`config.mk`:
```
export PLATFORM = asap7
export DESIGN_NAME = pipe_ctrl_decoder
export DESIGN_NICKNAME = d
export VERILOG_FILES = /design/src/rtl/pipe_ctrl_decoder.sv
export SDC_FILE = /design/constraint.sdc
export NUM_CORES = 1
export LEC_CHECK = 0
export ABC_AREA = 1
export ABC_CLOCK_PERIOD_IN_PS = 330
export BUFFER_PORTS_ARGS = -buffer_cell BUFx4_ASAP7_75t_R
export CORE_MARGIN = 1
export CORE_UTILIZATION = 45
export CORNER = WC
export CTS_CLUSTER_DIAMETER = 50
export DETAILED_ROUTE_END_ITERATION = 10
export PLACE_DENSITY = 0.69
export SETUP_SLACK_MARGIN = 20.0
export SKIP_LAST_GASP = 1
export SLEW_MARGIN = 5
export SYNTH_ARGS = -nofsm -noshare
export SYNTH_HDL_FRONTEND = slang
export SYNTH_SLANG_ARGS = --single-unit
export TNS_END_PERCENT = 10
```
`constraint.sdc`:
```
# times in ps, capacitances in fF
create_clock -name clk -period 330 [get_ports clk]
set_input_delay 16.5 -clock clk [delete_from_list [all_inputs] [get_ports clk]]
set_output_delay 16.5 -clock clk [all_outputs]
set_load 1 [all_outputs]
```
`src/rtl/pipe_ctrl_decoder.sv`:
```
// ============================================================================
// Module   : pipe_ctrl_decoder
// Brief    : Pipelined opcode-to-control decoder with stall/flush and a
//            return-shadow nullification counter. Optional macro
//            SPLIT_BUSA_EN decodes busD-to-busA independently of busB.
// Revision : 1.0 - initial release
// ============================================================================
`default_nettype none

module pipe_ctrl_decoder #(
  parameter int OPC_W      = 8,
  parameter int DEPTH      = 2,
  parameter int NILL_SLOTS = 2
) (
  input  logic             clk,
  input  logic             rst,
  input  logic             in_valid,
  input  logic [OPC_W-1:0] in_opc,
  output logic             in_ready,
  input  logic             stall,
  input  logic             flush,
  output logic             out_valid,
  output logic [OPC_W-1:0] out_opc,
  output logic             out_wr_rf,
  output logic             out_dst_valid,
  output logic             out_load,
  output logic             out_busd_to_b,
  output logic             out_busd_to_a,
  output logic             out_ret,
  output logic             out_nullified
);

  localparam int c_fw = OPC_W - 3;
  localparam int c_cw = $clog2(NILL_SLOTS + 1);

  logic [DEPTH-1:0] r_valid;
  logic [OPC_W-1:0] r_opc [DEPTH];
  logic [c_cw-1:0]  r_cnt;
  logic             r_wr_rf, r_dst_valid, r_load, r_busd_to_b, r_busd_to_a;
  logic             r_ret, r_nullified;

  logic             w_last_valid;
  logic [OPC_W-1:0] w_last_opc;
  logic             w_live, w_alu, w_ld, w_st, w_ctrl;
  logic [1:0]       w_cls;
  logic [c_fw-1:0]  w_func;
  logic             w_dec_wr_rf, w_dec_dst, w_dec_b, w_dec_a, w_dec_ret;
  logic             w_shadow, w_keep;

  // Decoding happens on whatever is about to enter the final stage.
  generate
    if (DEPTH == 1) begin : g_last_in_direct
      assign w_last_valid = in_valid;
      assign w_last_opc   = in_opc;
    end else begin : g_last_in_stage
      assign w_last_valid = r_valid[DEPTH-2];
      assign w_last_opc   = r_opc[DEPTH-2];
    end
  endgenerate

  always_comb begin
    w_live      = w_last_opc[OPC_W-1];
    w_cls       = w_last_opc[OPC_W-2 -: 2];
    w_func      = w_last_opc[c_fw-1:0];
    w_alu       = w_live & (w_cls == 2'b00);
    w_ld        = w_live & (w_cls == 2'b01);
    w_st        = w_live & (w_cls == 2'b10);
    w_ctrl      = w_live & (w_cls == 2'b11);
    w_dec_wr_rf = w_alu | w_ld | (w_ctrl & w_func[c_fw-1]);
    // All-ones func on an ALU op is the NOP: writes nothing meaningful.
    w_dec_dst   = w_dec_wr_rf & ~(w_alu & (&w_func));
    w_dec_b     = w_st | (w_alu & w_func[c_fw-2]);
`ifdef SPLIT_BUSA_EN
    w_dec_a     = (w_st & w_func[0]) | (w_alu & w_func[c_fw-3]);
`else
    w_dec_a     = w_dec_b;
`endif
    w_dec_ret   = w_ctrl & (w_func == '0);
  end

  assign w_shadow = (r_cnt != '0);
  assign w_keep   = w_last_valid & ~w_shadow;

  always_ff @(posedge clk) begin
    if (rst) begin
      r_valid <= '0;
      for (int i = 0; i < DEPTH; i++) r_opc[i] <= '0;
      r_cnt       <= '0;
      r_wr_rf     <= 1'b0;
      r_dst_valid <= 1'b0;
      r_load      <= 1'b0;
      r_busd_to_b <= 1'b0;
      r_busd_to_a <= 1'b0;
      r_ret       <= 1'b0;
      r_nullified <= 1'b0;
    end else if (flush) begin
      r_valid     <= '0;
      r_cnt       <= '0;
      r_wr_rf     <= 1'b0;
      r_dst_valid <= 1'b0;
      r_load      <= 1'b0;
      r_busd_to_b <= 1'b0;
      r_busd_to_a <= 1'b0;
      r_ret       <= 1'b0;
      r_nullified <= 1'b0;
    end else if (!stall) begin
      r_valid[0] <= in_valid;
      r_opc[0]   <= in_opc;
      for (int i = 1; i < DEPTH; i++) begin
        r_valid[i] <= r_valid[i-1];
        r_opc[i]   <= r_opc[i-1];
      end
      r_wr_rf     <= w_keep & w_dec_wr_rf;
      r_dst_valid <= w_keep & w_dec_dst;
      r_load      <= w_keep & w_ld;
      r_busd_to_b <= w_keep & w_dec_b;
      r_busd_to_a <= w_keep & w_dec_a;
      r_ret       <= w_keep & w_dec_ret;
      r_nullified <= w_last_valid & w_shadow;
      // Bubbles leave the counter alone; a ret inside the shadow never reloads.
      if (w_last_valid) begin
        if (w_shadow)
          r_cnt <= r_cnt - 1'b1;
        else if (w_dec_ret)
          r_cnt <= c_cw'(NILL_SLOTS);
      end
    end
  end

  assign in_ready      = ~stall;
  assign out_valid     = r_valid[DEPTH-1];
  assign out_opc       = r_opc[DEPTH-1];
  assign out_wr_rf     = r_wr_rf;
  assign out_dst_valid = r_dst_valid;
  assign out_load      = r_load;
  assign out_busd_to_b = r_busd_to_b;
  assign out_busd_to_a = r_busd_to_a;
  assign out_ret       = r_ret;
  assign out_nullified = r_nullified;

endmodule

`default_nettype wire
```
# == After elaboration in Yosys (flattened, before gate mapping) ==
# Memories as Yosys holds them, arrays and structs flattened.
# Index checks and enable logic that the tools add are counted.
# word_totals
mem_count,1
mem_bits_rw,16
in_bits,13
ff_bits,10
elab_cells,54
out_inout_bits,17
# classes
mux,10
n_eq_ne,3
add_sub_neg,1
bitwise_logic,24
n_reduce_logical,7
# memory_table
memory,depth,word_bits,rd,rd_clocked_by_memory_dff,write_ports,line_no,source
r_opc,2,8,2,0,2,37,logic [OPC_W-1:0] r_opc [DEPTH];
# op_table
operator,n
$and 1x1->1,16
$mux 8,2
$mux 1,6
$logic_not 5->1,1
$or 1x1->1,5
$reduce_and 5->1,1
$eq 2x2->1 const B,2
$mux 2,2
$reduce_bool 2->1,2
$not 1->1,3
$reduce_and 3->1,1
$eq 2x1->1 const B,1
$logic_not 2->1,1
$reduce_or 2->1,1
$sub 2x1->2 const B,1

# == Depth between registers and ports, before layout ==
# Gate-level depths: netlist (run 1).
# depth
depth_word,6
mapped_depth,6
mapped_depth_nobuf,5

# == Worst setup path after synthesis (run 1) ==
# No wires, ideal clock.
# synth_timing
kind,reg2reg
startpoint,memory r_opc[0][6]
endpoint,register r_ret (netlist: out_ret)
path_stages_with_launch,5
setup_time_ps,29.9
setup_slack_ps,70.6
required_time_ps,300.1
arrival_time_ps,229.6
path_buffers,0
period_less_slack_ps,259.4
path_cell_list,DFFHQNx1 -> INVx1 -> AND4x1 -> NAND3x1 -> AOI21x1
# synth_rtl
element,line_no,source
start: declaration,37,
end signal: assignment,118,r_ret <= w_keep & w_dec_ret;
end: declaration,40,"logic r_ret, r_nullified;"

==> results of run 1 <==
-- layer usage --
metal / track usage (%) / vias up / share of wire (%)
M6: 0 / 0 / 0
M7: 0 / - / 0
M4: 2.11 / 16 / 6.9
M2: 10.8 / 563 / 41
M5: 2.79 / 0 / 4.6
M3: 9.88 / 42 / 47
M1: - / 471 / -
-- logic make-up (layout without fill, tap and decap cells) --
logic type	after synthesis	after routing	share of synthesized area, %
AOI/OAI and AO/OA	29	29	21.6
buffers and inverters	41	81	14.6
DFF	26	26	44.5
and+or+nand+nor	29	29	19.2
-- stage by stage --
step           worst slack, ps  util (%)  total power [W]  cells  area [um2]
4_1_cts                   40.5      60.2         0.000125    209        21.8
3_5_place_dp              56.8      55.4        0.0000934    185        20.1
2_1_floorplan             70.6         -        0.0000897    125        17.0
6_report                  41.9      60.2         0.000123    209        21.8
5_1_grt                   30.1      60.2         0.000127    209        21.8
3_3_place_gp              62.7      55.4        0.0000932    185        20.1
-- sequential cells by signal, summed over array words and instances (netlist names) --
signal / count
r_opc: 16
r_cnt: 2
r_valid: 2
out_busd_to_a: 1
out_dst_valid: 1
out_load: 1
out_nullified: 1
out_ret: 1
out_wr_rf: 1
-- cell usage after synthesis (all sizes together) --
master	count	share of area (%)
OR3	1	0.51
OA211	2	1.4
AND4	1	0.60
AOI21	5	3.4
NOR3	4	3.8
INV	28	7.5
OAI21	1	0.68
AND2	4	2.4
BUF	13	7.1
NOR2	7	4.6
AO21	2	1.0
DFFHQN	26	44
AO22	17	14
AND3	1	0.51
NAND2	9	5.0
NAND3	2	1.9
OA21	2	1.2
-- where the power goes --
part / switching [W] / leakage (nW) / internal (W) / total [W]
registers: 0.00000134 / 66.9 / 0.0000755 / 0.0000769
clock network: 0.0000215 / 3.89 / 0.00000850 / 0.0000300
logic: 0.00000738 / 220 / 0.00000875 / 0.0000163
-- worst min-delay path, cell delays in order --
cell	delay, ps
BUFx4	31
NOR2x2	32
AO22x1	41
-- worst max path at each step --
stage / startpoint / endpoint / slack, ps
final: r_opc[0][6]$_SDFFCE_PN0P_ / out_ret$_SDFFE_PP0N_ / 42
after global routing: r_opc[0][6]$_SDFFCE_PN0P_ / r_cnt[1]$_SDFFE_PP0P_ / 30
after CTS: r_opc[0][6]$_SDFFCE_PN0P_ / out_ret$_SDFFE_PP0N_ / 41
after detailed placement: r_opc[0][6]$_SDFFCE_PN0P_ / out_ret$_SDFFE_PP0N_ / 57
after global placement: r_opc[0][6]$_SDFFCE_PN0P_ / out_ret$_SDFFE_PP0N_ / 63
after floorplan: r_opc[0][6]$_SDFFCE_PN0P_ / out_ret$_SDFFE_PP0N_ / 71
-- final cells by class --
class | instances | area (um2) | share of cell area (%)
Sequential cell | 26 | 7.58 | 34.7
Multi-Input combinational cell | 58 | 6.97 | 31.9
Timing Repair Buffer | 49 | 4.42 | 20.2
Inverter | 28 | 1.28 | 5.88
Tap cell | 44 | 1.28 | 5.88
Clock buffer | 3 | 0.219 | 1.00
Clock inverter | 1 | 0.0729 | 0.334
-- repair_timing --
item / in CTS / in global routing
resized for setup: 0 / 0
hold buffers: 20 / 0
endpoints found under the hold margin: 17 / 0
==> results.json, run 1 <==
{
  "routed_via_density": 5.22,
  "final_common_cell": "BUFx4",
  "powerDensity_mw_per_mm2": 5650,
  "critPathLaunchType": "register",
  "synth_nets": 138,
  "slowest_stage": "DFFHQNx1",
  "start_util_pct": 47.0,
  "tightest_slew_ps": 89.7,
  "grt_pass1_vias": 1074,
  "synthesis.instances": 125,
  "max_cap_viol_count": 0,
  "clkTransAtPathRegs_ps": 68,
  "fin_setup_tns_ps": 0,
  "min_from": "rst",
  "route.m4.wl_um": 18,
  "m3RoutedLength_um": 121,
  "fin_worst_skew_ps": 8.78,
  "timing.final.crit_period_ps": 288,
  "rsz0062_at_grt": "no",
  "power_leakage_nw": 291,
  "yosys_warnings": 1,
  "cp_max_fo": 6,
  "globalplace.congestion": 0.468,
  "fillCellCount": 209,
  "ios": 30,
  "die_h_um": 8.15,
  "r2r_end": "out_ret$_SDFFE_PP0N_",
  "drt_wl_total_um": 260,
  "cp_top_family": "flip-flops",
  "clkSinkCount": 26,
  "cts_tree": "done",
  "irDropWorstVdd_uv": 1900,
  "finalMaxSlewViolations": 0,
  "cts_buffer_depth": 2,
  "cts-root-buf": "BUFx2",
  "hold_class": "in2reg",
  "wl_m2_um": 107,
  "final_hold_viol_count": 0,
  "grt.total_usage_pct": 5.19,
  "postSynthRegisterBits": 26,
  "drt_pass1_iterations": 2,
  "arrival_ps": 340,
  "dp.final_hpwl_um": 204,
  "postRouteAntennaNets": 0,
  "clock_latency_ps": 75,
  "ys_types": 24,
  "fin_nets": 179,
  "setup_viol": 0,
  "whs_ps": 12.4,
  "final_cell_mix": "BUFx4 (29), INVx1 (27), DFFHQNx1 (26)",
  "reg2regPathDepth": 4,
  "crit_buf_inv": 1,
  "status": "complete, no violations",
  "cts_setup_buffers": 0,
  "required_ps": 382,
  "num_vias": 1092,
  "drive_gt1_share_pct": 46.1,
  "slowest_delay_ps": 109,
  "cts_buffers": 3,
  "port_buffers": 29,
  "grt_overflow_total": 0,
  "drc": 0,
  "antenna_cells": 0,
  "routedWlPerCell_um": 1.24,
  "regToRegStartpoint": "r_opc[0][6]$_SDFFCE_PN0P_",
  "avgSynthCellArea_um2": 0.136,
  "period_share_pct": 87.3,
  "ys_seq_area_share_pct": 44.5,
  "worstPathCellList": "INVx1 > AND4x1 > NAND3x1 > AOI21x1",
  "crit_cells": 4,
  "syn_to_final_growth_pct": 28.1,
  "max_slew_margin_pct": 72.0,
  "whs_endpoint": "r_opc[0][4]$_SDFFCE_PN0P_",
  "netlist_area_um2": 17.0,
  "worst_hold_path.num_cells": 3,
  "crit_path_end_kind": "register",
  "drtIter0Drc": 30,
  "grt_max_degree": 18,
  "grt_pass1_wl_um": 441,
  "die-area_um2": 66.5,
  "critPathKind": "reg2reg",
  "fmax_ghz": 3.47,
  "cts_htree_levels": 1,
  "coreArea_um2": 36.2,
  "die_x_um": 8.15,
  "rows": 22,
  "rrSetupSlack_ps": 42
}
(Power assumes the default switching activity.)
==> inputs of run 2 (changes only) <==
--- a/config.mk
+++ b/config.mk
@@ -14,6 +14,7 @@
 export CTS_CLUSTER_DIAMETER = 50
 export DETAILED_ROUTE_END_ITERATION = 10
 export PLACE_DENSITY = 0.69
+export REMOVE_ABC_BUFFERS = 1
 export SETUP_SLACK_MARGIN = 20.0
 export SKIP_LAST_GASP = 1
 export SLEW_MARGIN = 5
==> results.json, run 2 (synthesized netlist as in run 1, its figures left out) <==
{
  "grt_max_degree": 18,
  "crit_path_end_kind": "register",
  "max_slew_margin_pct": 71.9,
  "status": "complete, no violations",
  "start_util_pct": 47.0,
  "drt_pass1_iterations": 2,
  "route.m4.wl_um": 21,
  "fin_nets": 179,
  "drive_gt1_share_pct": 46.1,
  "finalMaxSlewViolations": 0,
  "die_h_um": 8.15,
  "cts_resized": 0,
  "max_cap_viol_count": 0,
  "drt_wl_total_um": 263,
  "ios": 30,
  "dp.final_hpwl_um": 199,
  "grt_overflow_total": 0,
  "grt.total_usage_pct": 5.48,
  "syn_to_final_growth_pct": 28.3,
  "rows": 22,
  "powerDensity_mw_per_mm2": 5780,
  "setup_ws_ps": 42.2,
  "clock_latency_ps": 77,
  "worstPathCellList": "INVx1 > AND4x1 > NAND3x1 > AOI21x1",
  "port_buffers": 29,
  "fin_util_pct": 60.3,
  "routedWlPerCell_um": 1.26,
  "grt_pass1_vias": 1088,
  "p_sw_share_pct": 23.9,
  "hold_class": "in2reg",
  "power_leakage_nw": 292,
  "cts_buffers": 3,
  "critPathKind": "reg2reg",
  "cts_buffer_depth": 2,
  "slowest_delay_ps": 108,
  "period_share_pct": 87.2,
  "top_regs": "r_opc x16, r_cnt x2, r_valid x2",
  "largest_reg_flops": 16,
  "power.internal_w": 0.0000959,
  "final_cell_mix": "BUFx4 (29), INVx1 (27), DFFHQNx1 (26)",
  "drtIter0Drc": 14,
  "min_from": "rst",
  "num_vias": 1076,
  "antenna_cells": 0,
  "crit_path_start": "r_opc[0][6]$_SDFFCE_PN0P_",
  "required_ps": 384,
  "clkTransAtPathRegs_ps": 68,
  "irDropWorstVdd_uv": 2350,
  "place_worst_setup_slack_ps": 54.5,
  "p_sw_w": 0.0000302,
  "timing.final.crit_period_ps": 288,
  "cts_tree": "done",
  "die_x_um": 8.15,
  "finalPower_w": 0.000126,
  "coreArea_um2": 36.2,
  "fin_worst_skew_ps": 8.17,
  "whs_ps": 10.6,
  "die-area_um2": 66.5,
  "routed.top_layer": "M5",
  "final_hold_viol_count": 0,
  "grt_pass1_wl_um": 465,
  "regToRegStartpoint": "r_opc[0][6]$_SDFFCE_PN0P_",
  "wl_m2_um": 106,
  "clkSinkCount": 26,
  "cts_hold_buf": 19,
  "fmax_ghz": 3.47,
  "fin_setup_tns_ps": 0,
  "cp_max_fo": 6,
  "final_common_cell": "BUFx4",
  "m3RoutedLength_um": 116,
  "cp_top_family": "flip-flops",
  "tightest_slew_ps": 90.1,
  "routed_via_density": 5.15,
  "arrival_ps": 342,
  "setup_viol": 0,
  "cts_htree_levels": 1,
  "drc": 0,
  "top_register": "r_opc",
  "slowest_stage": "DFFHQNx1",
  "rsz0062_at_grt": "no",
  "cts_setup_buffers": 0,
  "clockPowerShare_pct": 26.3,
  "critPathLaunchType": "register",
  "pwr-share-comb_pct": 12.9,
  "postRouteAntennaNets": 0,
  "cts-root-buf": "BUFx2",
  "globalplace.congestion": 0.509,
  "p_seq_share_pct": 60.8,
  "crit_buf_inv": 1
}
## run 2: area by class of cell
type | instances | area [um2]
inverter | 28 | 1.28
tap | 44 | 1.28
timing repair buffer | 49 | 4.42
multi-input combinational | 58 | 6.97
clock buffer | 4 | 0.335
fill | 204 | 14.4
sequential | 26 | 7.58
## run 2: power groups by stage
stage	sequential [W]	combinational, W	clock (W)
after floorplan	0.0000799	0.00000733	0
after global placement	0.0000800	0.0000131	0
after detailed placement	0.0000800	0.0000133	0
after CTS	0.0000769	0.0000163	0.0000340
after global routing	0.0000771	0.0000172	0.0000357
final	0.0000769	0.0000163	0.0000332
## run 2: stage by stage
step / area, um2 / std cells
after global placement: 20.1 / 185
final: 21.9 / 209
after floorplan: 15.8 / 112
after CTS: 21.8 / 208
after global routing: 21.9 / 209
after detailed placement: 20.1 / 185
## run 2: tightest hold or removal path, stage by stage
cell	delay (ps)
BUFx4	31
NOR2x2	31
AO22x2	40
## run 2: path summary, 6_finish.rpt
check                          endpoint  slack (ps)  cells after the start
max               r_cnt[1]$_SDFFE_PP0P_          42                      4
min           r_opc[0][7]$_SDFFCE_PN0P_          11                      3
max reg2reg       r_cnt[1]$_SDFFE_PP0P_          42                      4
min reg2reg  r_opc[0][15]$_SDFFCE_PN0P_          94                      2
## run 2: routing by layer
metal,vias to the layer above,global-route usage [%]
M5,0,3.31
M2,542,11.3
M3,45,10.2
M4,18,2.29
M6,0,0
M7,-,0
M1,471,-
==> inputs of run 3 (changes only) <==
--- a/config.mk
+++ b/config.mk
@@ -5,15 +5,17 @@
 export SDC_FILE = /design/constraint.sdc
 export NUM_CORES = 1
 export LEC_CHECK = 0
-export ABC_AREA = 1
-export ABC_CLOCK_PERIOD_IN_PS = 330
+export ABC_AREA = 0
+export ABC_CLOCK_PERIOD_IN_PS = 250
 export BUFFER_PORTS_ARGS = -buffer_cell BUFx4_ASAP7_75t_R
+export CELL_PAD_IN_SITES_DETAIL_PLACEMENT = 1
+export CELL_PAD_IN_SITES_GLOBAL_PLACEMENT = 2
 export CORE_MARGIN = 1
-export CORE_UTILIZATION = 45
+export CORE_UTILIZATION = 31
 export CORNER = WC
 export CTS_CLUSTER_DIAMETER = 50
 export DETAILED_ROUTE_END_ITERATION = 10
-export PLACE_DENSITY = 0.69
+export PLACE_DENSITY_LB_ADDON = 0.1
 export REMOVE_ABC_BUFFERS = 1
 export SETUP_SLACK_MARGIN = 20.0
 export SKIP_LAST_GASP = 1
==> constraint.sdc (replaced) <==
# times in ps, capacitances in fF
create_clock -name clk -period 250 [get_ports clk]
set_input_delay 12.5 -clock clk [delete_from_list [all_inputs] [get_ports clk]]
set_output_delay 12.5 -clock clk [all_outputs]
set_load 1 [all_outputs]
==> results.json, run 3 <==
{
  "cts_setup_buffers": 0,
  "synthesis.instances": 133,
  "powerDensity_mw_per_mm2": 7580,
  "arrival_ps": 328,
  "crit_path_end_kind": "register",
  "start_util_pct": 32.0,
  "fin_util_pct": 42.2,
  "fin_area_um2": 22.8,
  "rsz0062_at_grt": "yes",
  "fin_nets": 196,
  "die_h_um": 9.46,
  "ios": 30,
  "status": "finished, violations left",
  "final_common_cell": "BUFx2",
  "drive_gt1_share_pct": 50.8,
  "synth.most_common_cell": "DFFHQNx1",
  "period_share_pct": 110,
  "cts_buffer_depth": 2,
  "hold_class": "in2reg",
  "die-area_um2": 89.4,
  "final_cell_mix": "BUFx2 (39), BUFx4 (29), DFFHQNx1 (26)",
  "grt_max_degree": 25,
  "placed_area_um2": 21.2,
  "ys_types": 22,
  "fmax_ghz": 3.64,
  "syn_to_final_growth_pct": 32.1,
  "top_regs": "r_opc x16, r_cnt x2, r_valid x2",
  "fin_setup_tns_ps": -118,
  "clkTransAtPathRegs_ps": 65,
  "synth_common_cells": "DFFHQNx1 (26), INVx1 (19), OAI21x1 (16)",
  "clkSinkCount": 26,
  "fillCellCount": 361,
  "routedWlPerCell_um": 1.33,
  "final_hold_viol_count": 0,
  "rows": 27,
  "port_buffers": 29,
  "synth_area_leaders": "DFFHQNx1 (44%), OAI21x1 (11%), OA21x2 (7.1%)",
  "setup_viol": 7,
  "multi_input_area_um2": 6.78,
  "worstPathCellList": "NOR2x2 > AND4x1 > AND2x2 > AO32x1",
  "grt_overflow_total": 0,
  "slowest_stage": "DFFHQNx1",
  "globalplace.congestion": 0.497,
  "irDropWorstVdd_uv": 1640,
  "drtIter0Drc": 34,
  "regArea_um2": 7.58,
  "ys_seq_area_share_pct": 44.0,
  "die_x_um": 9.46,
  "critPathLaunchType": "register",
  "tightest_slew_ps": 102,
  "grt_pass1_wl_um": 541,
  "antenna_cells": 0,
  "cts_buffers": 3,
  "finalMaxSlewViolations": 0,
  "required_ps": 304,
  "power_leakage_nw": 327,
  "netlist_area_um2": 17.2,
  "cp_top_family": "simple AND/OR/NAND/NOR gates",
  "drc": 0,
  "crit_buf_inv": 0,
  "postRouteAntennaNets": 0,
  "grt_pass1_vias": 1313,
  "top_register": "r_opc",
  "clock_latency_ps": 74,
  "routed_via_density": 5.30,
  "slowest_delay_ps": 105,
  "synth_top_area_share_pct": 44.0,
  "yosys.area.top_type": "DFFHQNx1",
  "violations": "negative setup slack",
  "drt_wl_total_um": 313,
  "timing.final.crit_period_ps": 274,
  "cts_htree_levels": 1,
  "cts-root-buf": "BUFx2",
  "cts_tree": "done",
  "max_slew_margin_pct": 68.2,
  "max_cap_viol_count": 0,
  "avgSynthCellArea_um2": 0.130,
  "yosys_warnings": 1,
  "grt.total_usage_pct": 4.74,
  "async_reset_ff_share_pct": 0,
  "wl_m2_um": 130,
  "fin_worst_skew_ps": 6.83,
  "coreArea_um2": 53.9,
  "num_vias": 1246,
  "largest_reg_flops": 16,
  "route.m4.wl_um": 18,
  "drt_pass1_iterations": 2,
  "setup_ws_ps": -24.4,
  "m3RoutedLength_um": 152,
  "cts_resized": 0,
  "postSynthRegisterBits": 26,
  "critPathKind": "reg2reg",
  "synth_flop_cell": "DFFHQNx1",
  "cp_max_fo": 3,
  "dp.final_hpwl_um": 248
}
-- run 3: changes by cell type in the layout (fill, tap and decap cells not counted), sizes merged, moves of 8 or more --
cell,change
BUF,+16
OAI21,+15
AO22,-16
OA21,+10
INV,-8
OR3,+8
-- run 3: per-layer routing --
| metal | vias up | global-route usage (%) | share of wire (%) |
|---|---|---|---|
| M1 | 522 | - | - |
| M2 | 661 | 9.65 | 42 |
| M3 | 44 | 9.59 | 49 |
| M4 | 19 | 1.76 | 5.8 |
| M5 | 0 | 2.08 | 3.8 |
| M6 | 0 | 0 | 0 |
| M7 | - | 0 | 0 |
-- run 3: cells by family (layout without fill, tap and decap cells) --
| family | count (synthesis) | after routing | synth area share, % |
|---|---|---|---|
| DFF | 26 | 26 | 44.0 |
| AOI/OAI and AO/OA | 36 | 36 | 23.3 |
| and+or+nand+nor | 30 | 30 | 16.1 |
| buffers and inverters | 41 | 89 | 16.7 |
-- run 3: worst paths after layout --
path	from	to	slack, ps	cells past startpoint
setup / recovery	r_valid[0]$_SDFFE_PP0N_	out_ret$_SDFFE_PP0N_	-24	4
hold / removal	in_valid	r_valid[0]$_SDFFE_PP0N_	16	3
setup reg to reg	r_valid[0]$_SDFFE_PP0N_	out_ret$_SDFFE_PP0N_	-24	4
hold reg to reg	r_opc[0][12]$_SDFFCE_PN0P_	r_opc[0][12]$_SDFFCE_PN0P_	92	2
-- run 3: power by group --
group	internal (W)	switching (W)
clock network	0.00000978	0.0000275
registers	0.000101	0.00000255
logic	0.0000178	0.0000133
total	0.000129	0.0000433
-- run 3: tightest hold or removal path, stage by stage --
cell,delay (ps)
BUFx2,23
BUFx4,37
OA211x2,48
-- run 3: stage by stage --
step | cells | setup slack, ps | hold WS [ps] | power (W)
after floorplan | 112 | -29.8 | 27.3 | 0.000122
after global placement | 213 | -17.0 | 66.7 | 0.000136
after detailed placement | 213 | -19.7 | 67.0 | 0.000136
after CTS | 235 | -24.6 | 11.9 | 0.000175
after global routing | 235 | -33.1 | 7.29 | 0.000179
final | 235 | -24.4 | 16.0 | 0.000173
-- run 3: final cells by class --
| type | instances | share of cell area (%) |
|---|---|---|
| Tap cell | 54 | 6.91 |
| Multi-Input combinational cell | 66 | 29.8 |
| Timing Repair Buffer | 66 | 25.2 |
| Clock buffer | 3 | 0.960 |
| Sequential cell | 26 | 33.3 |
| Inverter | 20 | 3.91 |
-- run 3: repair_timing --
action,in CTS,in global routing
hold endpoints to repair,9,0
pin swaps,5,0
endpoints found under the setup margin,25,26
hold buffers,19,0
cloned,0,0
